[src/rtl/nc_pkg.sv]
// nc_pkg: opcodes, FSM state encoding and size helpers shared by the neural-core command path
package nc_pkg;
  localparam logic [7:0] OP_LOAD_A = 8'hA1;
  localparam logic [7:0] OP_LOAD_B = 8'hB1;
  localparam logic [7:0] OP_RUN    = 8'hC1;
  localparam logic [7:0] OP_READ   = 8'hD1;
  typedef enum logic [2:0] {
    S_IDLE  = 3'd0,
    S_LOAD  = 3'd1,
    S_RUN   = 3'd2,
    S_WAIT  = 3'd3,
    S_FETCH = 3'd4,
    S_SEND  = 3'd5
  } state_t;
  function automatic int idx_w(input int dim);
    return (dim * dim > 1) ? $clog2(dim * dim) : 1;
  endfunction
  function automatic int nb_of(input int acc_w);
    return acc_w / 8;
  endfunction
  function automatic logic is_op(input logic [7:0] b);
    return b inside {OP_LOAD_A, OP_LOAD_B, OP_RUN, OP_READ};
  endfunction
endpackage

[src/rtl/nc_timeout_counter.sv]
// nc_timeout_counter: idle-cycle counter that pulses expire when it reaches TIMEOUT-1
module nc_timeout_counter #(
  parameter int W = 24,
  parameter logic [W-1:0] TIMEOUT = 24'd10_000_000
) (
  input  logic clk,
  input  logic rst_n,
  input  logic clr,
  input  logic en,
  output logic expire
);
  logic [W-1:0] cnt;
  // a clear or a disable always wins over expiry, so a byte in the expiry cycle is never lost
  assign expire = en && !clr && cnt == TIMEOUT - 1'b1;
  // count idle cycles only while enabled; restart after every clear or expiry
  always_ff @(posedge clk or negedge rst_n)
    if (!rst_n) cnt <= '0;
    else cnt <= (clr || !en || expire) ? '0 : cnt + 1'b1;
endmodule

[src/rtl/nc_cmd_sequencer.sv]
// nc_cmd_sequencer: UART command parser driving operand loads, multiplier start and result readout
module nc_cmd_sequencer
  import nc_pkg::*;
#(
  parameter int DIM = 2,
  parameter int DATA_W = 8,
  parameter int ACC_W = 16,
  parameter logic [23:0] TIMEOUT = 24'd10_000_000,
  localparam int NE = DIM * DIM,
  localparam int AW = idx_w(DIM),
  localparam int NB = nb_of(ACC_W)
) (
  input  logic              clk,
  input  logic              rst_n,
  input  logic              rx_valid,
  input  logic [7:0]        rx_data,
  output logic              tx_valid,
  input  logic              tx_ready,
  output logic [7:0]        tx_data,
  output logic              mem_we,
  output logic              mem_sel,
  output logic [AW-1:0]     mem_addr,
  output logic [DATA_W-1:0] mem_wdata,
  output logic              mult_start,
  input  logic              mult_done,
  output logic [AW-1:0]     res_addr,
  input  logic [ACC_W-1:0]  res_data,
  output logic              busy,
  output logic [2:0]        state_o,
  output logic              err
);
  localparam int CW = NB > 1 ? $clog2(NB) : 1;
  localparam logic [AW-1:0] LAST = AW'(NE - 1);
  state_t state, next;
  logic [AW-1:0] idx;
  logic [ACC_W-1:0] shift;
  logic [CW-1:0] cnt;
  logic last, expire;
  nc_timeout_counter #(.W(24), .TIMEOUT(TIMEOUT)) u_to (
    .clk(clk), .rst_n(rst_n), .clr(rx_valid), .en(state == S_LOAD), .expire(expire)
  );
  assign busy = state != S_IDLE;
  assign state_o = state;
  assign mult_start = state == S_RUN;
  assign tx_valid = state == S_SEND;
  assign tx_data = shift[ACC_W-1 -: 8];
  // state register
  always_ff @(posedge clk or negedge rst_n)
    if (!rst_n) state <= S_IDLE;
    else state <= next;
  // next-state: opcodes decoded only in IDLE, bytes elsewhere are dropped
  always_comb begin
    next = state;
    unique case (state)
      S_IDLE:  next = !rx_valid ? S_IDLE :
                      (rx_data == OP_LOAD_A || rx_data == OP_LOAD_B) ? S_LOAD :
                      rx_data == OP_RUN ? S_RUN :
                      rx_data == OP_READ ? S_FETCH : S_IDLE;
      S_LOAD:  next = ((rx_valid && idx == LAST) || expire) ? S_IDLE : S_LOAD;
      S_RUN:   next = S_WAIT;
      S_WAIT:  next = mult_done ? S_IDLE : S_WAIT;
      S_FETCH: next = S_SEND;
      S_SEND:  next = (tx_ready && cnt == CW'(NB - 1)) ? (last ? S_IDLE : S_FETCH) : S_SEND;
      default: next = S_IDLE;
    endcase
  end
  // datapath: operand writes, error pulse and result shifter; res_addr is advanced in FETCH
  // so the synchronous result read for the next element is already settled by the next FETCH
  always_ff @(posedge clk or negedge rst_n)
    if (!rst_n) begin
      mem_we <= 1'b0;
      mem_sel <= 1'b0;
      mem_addr <= '0;
      mem_wdata <= '0;
      err <= 1'b0;
      idx <= '0;
      res_addr <= '0;
      shift <= '0;
      cnt <= '0;
      last <= 1'b0;
    end else begin
      mem_we <= state == S_LOAD && rx_valid;
      err <= (state == S_IDLE && rx_valid && !is_op(rx_data)) || expire;
      if (state == S_IDLE) idx <= '0;
      if (state == S_IDLE && rx_valid && (rx_data == OP_LOAD_A || rx_data == OP_LOAD_B))
        mem_sel <= rx_data == OP_LOAD_B;
      if (state == S_LOAD && rx_valid) begin
        mem_addr <= idx;
        mem_wdata <= rx_data;
        idx <= idx + 1'b1;
      end
      if (state == S_FETCH) begin
        shift <= res_data;
        cnt <= '0;
        last <= res_addr == LAST;
        res_addr <= res_addr == LAST ? '0 : res_addr + 1'b1;
      end
      if (state == S_SEND && tx_ready) begin
        shift <= shift << 8;
        cnt <= cnt + 1'b1;
      end
    end
endmodule
[config.mk]
export PLATFORM = ihp-sg13g2
export DESIGN_NAME = nc_cmd_sequencer
export DESIGN_NICKNAME = d
export VERILOG_FILES = /design/src/rtl/nc_pkg.sv /design/src/rtl/nc_timeout_counter.sv /design/src/rtl/nc_cmd_sequencer.sv
export SDC_FILE = /design/constraint.sdc
export NUM_CORES = 1
export LEC_CHECK = 0
export BUFFER_PORTS_ARGS = -buffer_cell sg13g2_buf_2
export CORE_AREA = 18 18 134 137
export DETAILED_ROUTE_END_ITERATION = 8
export DIE_AREA = 0 0 152 155
export GPL_TIMING_DRIVEN = 1
export PLACE_DENSITY = 0.64
export SLEW_MARGIN = 20
export SYNTH_ARGS = -nofsm -noshare
export SYNTH_HDL_FRONTEND = slang
export SYNTH_SLANG_ARGS = --single-unit
[constraint.sdc]
create_clock -name clk -period 3.8 [get_ports clk]
set_input_delay 0.38 -clock clk [delete_from_list [all_inputs] [get_ports clk]]
set_output_delay 0.38 -clock clk [all_outputs]
set_load 0.02 [all_outputs]
==> flow_summary.json, run 1 <==
{
  "outcome": "complete, but fails checks",
  "violations": "max-fanout violations",
  "cp.depth": 8,
  "synth_area_per_cell_um2": 18.03,
  "worstMarginPinSlew_ps": 351.4,
  "synth_fp_nets": 319,
  "ys_ff_latch": 62,
  "hold_viol": 0,
  "reg2reg_to": "u_to.cnt[14]$_DFF_PN0_",
  "rsz0062_at_grt": "no",
  "p_per_area_mw_per_mm2": 328.6,
  "syn_area_mm2": 0.005227,
  "clock_sinks": 62,
  "yosysWarnings": 1,
  "seq_area_mm2": 0.003037,
  "drc_errors": 0,
  "htreeDepth": 4,
  "synthCells": 290,
  "crit_chain": "nand4_1, nor4_2, nand4_1, nand2b_2, buf_1, buf_1, buf_1, nor2_1",
  "max_cap_viol_count": 0,
  "crit_arrival_ps": 2140,
  "critPathKind": "register to register",
  "cts.reportedPaths.clkPinSlew_ps": 30,
  "dr.pass1.iters": 4,
  "track_usage_pct": 5.750,
  "slew_viol_final": 0,
  "final.setup_skew_ps": 3.560,
  "initial_core_util_pct": 38.56,
  "clockBufferDepth": 2,
  "drv_fanout": 1,
  "worst-path-max-fanout": 7,
  "setup_viol_count_final": 0,
  "cp-endpoint": "u_to.cnt[14]$_DFF_PN0_",
  "cpMostUsedCell": "buf_1",
  "port_buffers": 57,
  "power.leakage_nw": 491.7,
  "synth_top_area_share_pct": 58.11,
  "startpoint": "u_to.cnt[0]$_DFF_PN0_",
  "reg2reg_slack_ps": 1870,
  "vias": 2170,
  "chipWidth_um": 152,
  "routed_wl_um": 9206,
  "period_needed_ps": 1930,
  "cp_top_family": "simple AND/OR/NAND/NOR gates",
  "synth_area_leaders": "dfrbpq_1 58%, nand2_1 6.8%, nor2_1 4.6%",
  "cts_tree": "built",
  "antenna_cells": 0,
  "cts.hold.buffers_added": 0,
  "num-fill-cells": 825,
  "place.gp.congestion": 0.5034,
  "synth_seq_area_share_pct": 58.11,
  "peakVddDrop_mv": 2.099,
  "fin_crit_sh_pct": 50.79,
  "hp-class": "primary input to register",
  "die_area_mm2": 0.02356,
  "setup.worst_path.start_class": "register",
  "slew-limit-headroom_pct": 85.99,
  "taps": 0,
  "end_kind": "register",
  "multi_input_area_mm2": 0.001978,
  "syn2layout_area_growth_pct": 17.39,
  "dpl-instance-area_mm2": 0.005734,
  "cts_resized": 0,
  "pin_count": 58,
  "cts_setup_buffers": 0,
  "final_core_util_pct": 45.27,
  "finalSetupTns_ps": 0,
  "dp_hpwl_um": 7071,
  "grt_pass1_wl_um": 15060,
  "final_cell_area_mm2": 0.006136,
  "std_cell_rows": 31,
  "cp_slowest_cell": "nor4_2",
  "cts_buffers": 17,
  "layout.nets": 398,
  "reg2reg_depth": 8,
  "die_h_um": 155,
  "drt_iter0_drc": 108,
  "clk_latency_ps": 330,
  "grt_max_degree": 17,
  "grt_pass1_vias": 2403,
  "antenna_left": 0,
  "viasPerCell": 5.881,
  "ys_types": 26,
  "layout-drive-gt1-share_pct": 20.60,
  "max_stage_delay_ps": 320,
  "yosysTopAreaCell": "dfrbpq_1",
  "overflow": 0,
  "r2r-start": "u_to.cnt[0]$_DFF_PN0_",
  "fmax_ghz": 0.5181,
  "crit_buf_inv": 3,
  "coreArea_mm2": 0.01356,
  "clockRootBuffer": "buf_4",
  "routedWlPerCell_um": 24.95,
  "required_ps": 4010,
  "antenna_found_initial": 0
}
[synthesized netlist by cell type (all sizes together)]
cell type  number
a22oi           9
nor2b           2
and2            5
nand2b          8
nand2          49
mux2            9
dfrbpq         62
or2             1
nand4           9
nand3          13
a21oi           9
xor2           16
and3            1
buf            18
inv             9
a21o            2
o21ai          14
nor2           33
xnor2           9
and4            2
nand3b          1
nor3            3
nor4            6
[cells by family after synthesis]
| family | Yosys count | share of synthesized area, % |
|---|---|---|
| flip-flops | 62 | 58.11 |
| buffers and inverters | 27 | 4.061 |
| XOR/XNOR | 25 | 6.942 |
| AND/OR/NAND/NOR | 133 | 21.42 |
| AO/OA/AOI/OAI | 34 | 6.346 |
| multiplexers | 9 | 3.124 |
[flip-flops by register name (all words and copies together) (netlist names)]
signal	count
mem_addr	2
cnt	1
mem_we	1
last	1
u_to.cnt	24
state_o	3
res_addr	2
idx	2
shift	16
mem_sel	1
mem_wdata	8
err	1
[worst min path at each step]
stage,start,to,cells after the start
finish,rx_data[4],state_o[1]$_DFF_PN0_,2
floorplan,shift[10]$_DFFE_PN0P_,shift[10]$_DFFE_PN0P_,2
detailed placement,shift[15]$_DFFE_PN0P_,shift[15]$_DFFE_PN0P_,2
global route,rx_data[4],state_o[1]$_DFF_PN0_,2
CTS,rx_data[4],state_o[1]$_DFF_PN0_,2
global placement,mem_wdata[4]$_DFFE_PN0P_,mem_wdata[4]$_DFFE_PN0P_,2
[worst reg2reg max path, stage delays in order (launching register included)]
cell and delay (ps):
dfrbpq_1 240, nand4_1 260, nor4_2 320, nand4_1 320, nand2b_2 90, buf_1 160
buf_1 180, buf_1 180, nor2_1 70
[layout by cell type (no fill, tap or decap), drive strengths merged, types with 11 or more instances in the layout]
master | Yosys | layout
nand3 | 13 | 13
xor2 | 16 | 16
o21ai | 14 | 14
nand2 | 49 | 49
buf | 18 | 95
inv | 9 | 11
nor2 | 33 | 33
dfrbpq | 62 | 62
[power by group]
part,switching (mW),total [mW],internal [mW]
logic,0.193,0.346,0.153
clock network,0.177,0.496,0.318
registers,0.0646,1.17,1.11
[area by class of cell]
type | instances | area share (%)
sequential | 62 | 49.50
multi-input combinational | 201 | 32.23
timing repair buffer | 78 | 10.91
clock buffer | 17 | 6.387
inverter | 9 | 0.7983
clock inverter | 2 | 0.1774
[layer usage]
layer | wire (um) | share of wire (%) | GRT usage [%] | vias to the layer above
Metal3 | 3610 | 39 | 8.309 | 20
Metal5 | 0 | 0 | 0 | -
Metal4 | 160 | 1.7 | 0.1188 | 0
Metal1 | - | - | - | 1184
Metal2 | 5435 | 59 | 15.58 | 966
[per-stage QoR]
step                hold WS, ps  worst slack [ps]  std cells  power (mW)
floorplan                 263.9              2528        290       1.399
global placement          275.1              1964        350       1.526
detailed placement        277.9              1864        350       1.534
CTS                       198.8              1852        369       2.035
global route              195.8              1657        369       2.108
finish                    214.8              1870        369       2.016
No activity file was read; power rests on OpenSTA's default activity.
==> inputs of run 2 (changes only) <==
PLACE_DENSITY = 0.66   (was 0.64)
clock period = 1.65 ns   (was 3.8 ns; I/O delays follow)
==> flow_summary.json, run 2 (synthesized netlist as in run 1, its figures left out) <==
{
  "outcome": "complete, but fails checks",
  "violations": "max-fanout violations",
  "antenna_found_initial": 0,
  "critPathKind": "register to register",
  "track_usage_pct": 5.602,
  "viasPerCell": 5.842,
  "hp-class": "primary input to register",
  "reg2reg_slack_ps": 260,
  "cts.hold.buffers_added": 9,
  "reg_top3": "u_to.cnt: 24 flops, shift: 16 flops, mem_wdata: 8 flops",
  "antenna_left": 0,
  "final_cell_area_mm2": 0.006349,
  "pin_count": 58,
  "power.leakage_nw": 485.2,
  "cts_setup_buffers": 0,
  "coreArea_mm2": 0.01356,
  "final_common_cell": "dfrbpq_1",
  "initial_core_util_pct": 38.56,
  "grt_pass1_wl_um": 14730,
  "wl_metal4_um": 199,
  "peakVddDrop_mv": 7.066,
  "cts.reportedPaths.clkPinSlew_ps": 30,
  "end_kind": "register",
  "max_cap_viol_count": 0,
  "clockBufferDepth": 2,
  "highest_layer": "Metal4",
  "crit_arrival_ps": 1600,
  "grt_max_degree": 17,
  "largest_reg_flops": 24,
  "taps": 0,
  "worst-path-max-fanout": 6,
  "antenna_cells": 0,
  "setup.worst_path.start_class": "register",
  "setup_viol_count_final": 0,
  "vias": 2261,
  "wl_metal3_um": 3721,
  "clockRootBuffer": "buf_4",
  "overflow": 0,
  "dpl-instance-area_mm2": 0.005799,
  "drc_errors": 0,
  "routedWlPerCell_um": 24.06,
  "cts_tree": "built",
  "finalSetupTns_ps": 0,
  "power_mw": 4.655,
  "cts_resized": 0,
  "slew-limit-headroom_pct": 87.22,
  "dr.pass1.iters": 4,
  "syn2layout_area_growth_pct": 21.45,
  "drv_fanout": 1,
  "regMostFlops": "u_to.cnt",
  "grt_pass1_vias": 2325,
  "layout-drive-gt1-share_pct": 19.64,
  "routed_wl_um": 9310,
  "chipWidth_um": 152,
  "p_per_area_mw_per_mm2": 733.3,
  "dp_hpwl_um": 7082,
  "period_needed_ps": 1387,
  "fin_crit_sh_pct": 84.05,
  "clock_sinks": 62,
  "clk_latency_ps": 330,
  "required_ps": 1860,
  "num-fill-cells": 798,
  "cts_buffers": 17,
  "hold_viol": 0,
  "drt_iter0_drc": 106,
  "holdWs_ps": 17.64,
  "die_h_um": 155,
  "slew_viol_final": 0,
  "fmax_ghz": 0.7211,
  "final.setup_skew_ps": 5.698,
  "worstMarginPinSlew_ps": 320.5,
  "layout.nets": 416,
  "rsz0062_at_grt": "no",
  "htreeDepth": 4,
  "place.gp.congestion": 0.5041,
  "port_buffers": 57,
  "std_cell_rows": 31,
  "final_cell_mix": "62 x dfrbpq_1, 57 x buf_2, 49 x nand2_1",
  "die_area_mm2": 0.02356,
  "drt-metal2-wl_um": 5388
}
==> run 2: changes by cell type in the layout (fill, tap and decap cells not counted), sizes merged <==
cell and change:
dlygate4sd3 +9, buf +9
==> run 2: final cells by class <==
cell class,instances,area [um^2],area share (%)
flip-flops and latches,62,3037,47.84
multi-input cells,201,1978,31.15
repair buffers,96,881.8,13.89
clock buffers,17,391.9,6.173
inverters,9,48.99,0.7716
clock inverters,2,10.89,0.1715
==> run 2: path summary, 6_finish.rpt <==
path | from | end | depth (start not counted)
max in group asynchronous | rst_n | mem_wdata[3]$_DFFE_PN0P_ | 4
min in group asynchronous | rst_n | shift[14]$_DFFE_PN0P_ | 2
worst max-delay path | u_to.cnt[0]$_DFF_PN0_ | u_to.cnt[23]$_DFF_PN0_ | 5
worst min-delay path | res_data[0] | shift[0]$_DFFE_PN0P_ | 3
worst min register to register | mem_wdata[1]$_DFFE_PN0P_ | mem_wdata[1]$_DFFE_PN0P_ | 2
worst max register to register | u_to.cnt[0]$_DFF_PN0_ | u_to.cnt[23]$_DFF_PN0_ | 5
==> run 2: through the flow <==
| stage | instances | worst slack (ps) | utilization, % |
|---|---|---|---|
| 4_1_cts | 387 | 295.2 | 46.83 |
| 3_5_place_dp | 359 | 329.6 | 42.78 |
| 3_3_place_gp | 359 | 392.5 | 42.78 |
| 5_1_grt | 387 | 168.5 | 46.83 |
| 6_report | 387 | 263.2 | 46.83 |
| 2_1_floorplan | 290 | 378.1 | - |
==> run 2: report_power, final <==
| part | switching, mW | total, mW | internal (mW) |
|---|---|---|---|
| registers | 0.146 | 2.70 | 2.56 |
| clock network | 0.410 | 1.14 | 0.732 |
| logic | 0.445 | 0.810 | 0.365 |
==> run 2: per-layer routing <==
metal,GRT usage (%),up-vias
Metal1,-,1211
Metal3,8.133,19
Metal4,0,0
Metal5,0,-
Metal2,15.24,1031
==> run 2: worst max-delay path, stage by stage (launching register included) <==
cell and delay, ps:
dfrbpq_1 240, nand4_1 290, nor3_1 340, nand4_1 210, xnor2_1 140, nor2_1 50
==> inputs of run 3 (changes only) <==
ABC_AREA = 1   (was not set)
CORE_AREA = 18 18 132 135   (was 18 18 134 137)
DIE_AREA = 0 0 150 153   (was 0 0 152 155)
clock period = 1.18 ns   (was 1.65 ns; I/O delays follow)
==> flow_summary.json, run 3 <==
{
  "max_stage_delay_ps": 200,
  "critPathKind": "register to register",
  "viasPerCell": 5.297,
  "worst-path-max-fanout": 3,
  "grt_max_degree": 17,
  "cts_tree": "built",
  "dp_hpwl_um": 7244,
  "cp_top_family": "simple AND/OR/NAND/NOR gates",
  "wl_metal4_um": 132,
  "clk_latency_ps": 330,
  "period_needed_ps": 1539,
  "end_kind": "register",
  "die_area_mm2": 0.02295,
  "vias": 2601,
  "dr.pass1.iters": 4,
  "holdWs_ps": 13.66,
  "final_cell_area_mm2": 0.007056,
  "synth_common_cells": "62 x dfrbpq_1, 58 x inv_1, 44 x nand2_1",
  "slew-limit-headroom_pct": 89.82,
  "drc_errors": 0,
  "fin_crit_sh_pct": 130.4,
  "max_cap_viol_count": 0,
  "clockBufferDepth": 2,
  "antenna_found_initial": 0,
  "regMostFlops": "u_to.cnt",
  "clock_sinks": 62,
  "synth_seq_area_share_pct": 60.05,
  "finalSetupTns_ps": -2700,
  "setup_viol_count_final": 17,
  "power.leakage_nw": 404.8,
  "hold_path_end": "mem_wdata[4]$_DFFE_PN0P_",
  "synth_area_per_cell_um2": 16.21,
  "syn_area_mm2": 0.005059,
  "seq_area_mm2": 0.003039,
  "place.gp.congestion": 0.4996,
  "synth_fp_nets": 341,
  "largest_reg_flops": 24,
  "antenna_cells": 0,
  "highest_layer": "Metal4",
  "wl_metal3_um": 4085,
  "holdCritStartpoint": "rx_data[4]",
  "final_cell_mix": "82 x buf_1, 65 x buf_2, 61 x dfrbpq_1",
  "drt_iter0_drc": 112,
  "yosysTopAreaCell": "dfrbpq_1",
  "reg2reg_to": "u_to.cnt[23]$_DFF_PN0_",
  "worstMarginPinSlew_ps": 255.2,
  "drv_fanout": 1,
  "hp-class": "primary input to register",
  "coreArea_mm2": 0.01290,
  "synth-main-ff-cell": "dfrbpq_1",
  "dpl-instance-area_mm2": 0.006026,
  "hold_viol": 0,
  "antenna_left": 0,
  "grt_pass1_vias": 2636,
  "worst_slack_ps": -359.2,
  "cts.reportedPaths.clkPinSlew_ps": 30,
  "cp.depth": 12,
  "ys_types": 23,
  "taps": 0,
  "final.setup_skew_ps": 3.266,
  "synth.most_common_cell": "dfrbpq_1",
  "final_common_cell": "buf_1",
  "pin_count": 58,
  "p_per_area_mw_per_mm2": 1025,
  "cp_slowest_cell": "dfrbpq_1",
  "reg2reg_depth": 12,
  "power_mw": 7.236,
  "outcome": "complete, but fails checks",
  "cts_buffers": 17,
  "std_cell_rows": 30,
  "die_h_um": 153,
  "reg_top3": "u_to.cnt: 24 flops, shift: 16 flops, mem_wdata: 8 flops",
  "port_buffers": 57,
  "min_path_cells": 3,
  "chipWidth_um": 150,
  "crit_chain": "inv_2, nor3_2, nand4_1, nor3_2, nand4_1, nor3_2, nand3_1, buf_1, nor3_2, nand3_1, nand2_1, nor2b_1",
  "clockRootBuffer": "buf_4",
  "layout-drive-gt1-share_pct": 23.83,
  "routedWlPerCell_um": 20.51,
  "synth_area_leaders": "dfrbpq_1 60%, nand2_1 6.3%, inv_1 6.2%",
  "violations": "max-fanout violations, negative setup slack",
  "htreeDepth": 4,
  "initial_core_util_pct": 39.21,
  "crit_arrival_ps": 1760,
  "track_usage_pct": 6.103,
  "r2r-start": "u_to.cnt[2]$_DFF_PN0_",
  "crit_buf_inv": 2,
  "setup.worst_path.start_class": "register",
  "grt_pass1_wl_um": 15980,
  "rsz0062_at_grt": "yes",
  "peakVddDrop_mv": 11.18,
  "overflow": 0,
  "synthCells": 312,
  "cpMostUsedCell": "nor3_2",
  "num-fill-cells": 738,
  "routed_wl_um": 10070,
  "ys_ff_latch": 62,
  "yosysWarnings": 1,
  "slew_viol_final": 0,
  "syn2layout_area_growth_pct": 39.49,
  "synth_top_area_share_pct": 60.05,
  "required_ps": 1400,
  "layout.nets": 507,
  "drt-metal2-wl_um": 5850,
  "reg2reg_slack_ps": -360,
  "multi_input_area_mm2": 0.001691,
  "fmax_ghz": 0.6497
}
==> run 3: stage by stage <==
stage | cells | utilization, % | setup WS [ps]
floorplan | 312 | - | -446.2
global placement | 424 | 46.71 | -308.8
detailed placement | 424 | 46.71 | -368.4
CTS | 482 | 53.77 | -354.6
global route | 491 | 54.70 | -568.1
finish | 491 | 54.70 | -359.2
==> run 3: logic make-up after synthesis <==
family	count (synthesis)	share of synthesized area, %
XOR/XNOR	2	0.5739
flip-flops	62	60.05
buffers and inverters	71	8.107
AO/OA/AOI/OAI	42	7.814
AND/OR/NAND/NOR	132	22.38
multiplexers	3	1.076
==> run 3: timing repair <==
| action | in CTS | in global routing |
|---|---|---|
| hold buffers | 20 | 1 |
| pin swaps | 6 | 6 |
| setup endpoints to repair | 23 | 42 |
| setup buffers | 10 | 9 |
| hold endpoints to repair | 20 | 1 |
| gates resized for setup | 9 | 13 |
==> run 3: worst max path at each step <==
stage | from | end | slack, ps
6_report | u_to.cnt[2]$_DFF_PN0_ | u_to.cnt[23]$_DFF_PN0_ | -360
4_1_cts | u_to.cnt[0]$_DFF_PN0_ | u_to.cnt[23]$_DFF_PN0_ | -350
3_3_place_gp | u_to.cnt[0]$_DFF_PN0_ | u_to.cnt[21]$_DFF_PN0_ | -310
5_1_grt | u_to.cnt[2]$_DFF_PN0_ | u_to.cnt[23]$_DFF_PN0_ | -570
2_1_floorplan | u_to.cnt[0]$_DFF_PN0_ | u_to.cnt[21]$_DFF_PN0_ | -450
3_5_place_dp | u_to.cnt[0]$_DFF_PN0_ | u_to.cnt[21]$_DFF_PN0_ | -370
==> run 3: metal layers <==
| layer | global-route usage [%] | vias up |
|---|---|---|
| Metal4 | 0 | 0 |
| Metal1 | - | 1400 |
| Metal5 | 0 | - |
| Metal2 | 15.86 | 1167 |
| Metal3 | 9.182 | 34 |
==> run 3: final cells by class <==
type | instances | share of cell area (%)
flip-flops and latches | 62 | 43.07
multi-input cells | 179 | 23.97
inverters | 59 | 4.654
clock buffers | 30 | 6.891
repair buffers | 159 | 21.27
clock inverters | 2 | 0.1543
==> run 3: tightest hold or removal path, delay by kind of cell <==
kind            cells  cell delay (ps)
buf+inv             2              130
compound gates      1               60
==> run 3: where the power goes <==
part | switching (mW) | internal, mW | total, mW
Sequential | 0.177 | 3.62 | 3.80
Clock | 0.625 | 1.15 | 1.77
Combinational | 0.966 | 0.701 | 1.67
Total | 1.77 | 5.47 | 7.24
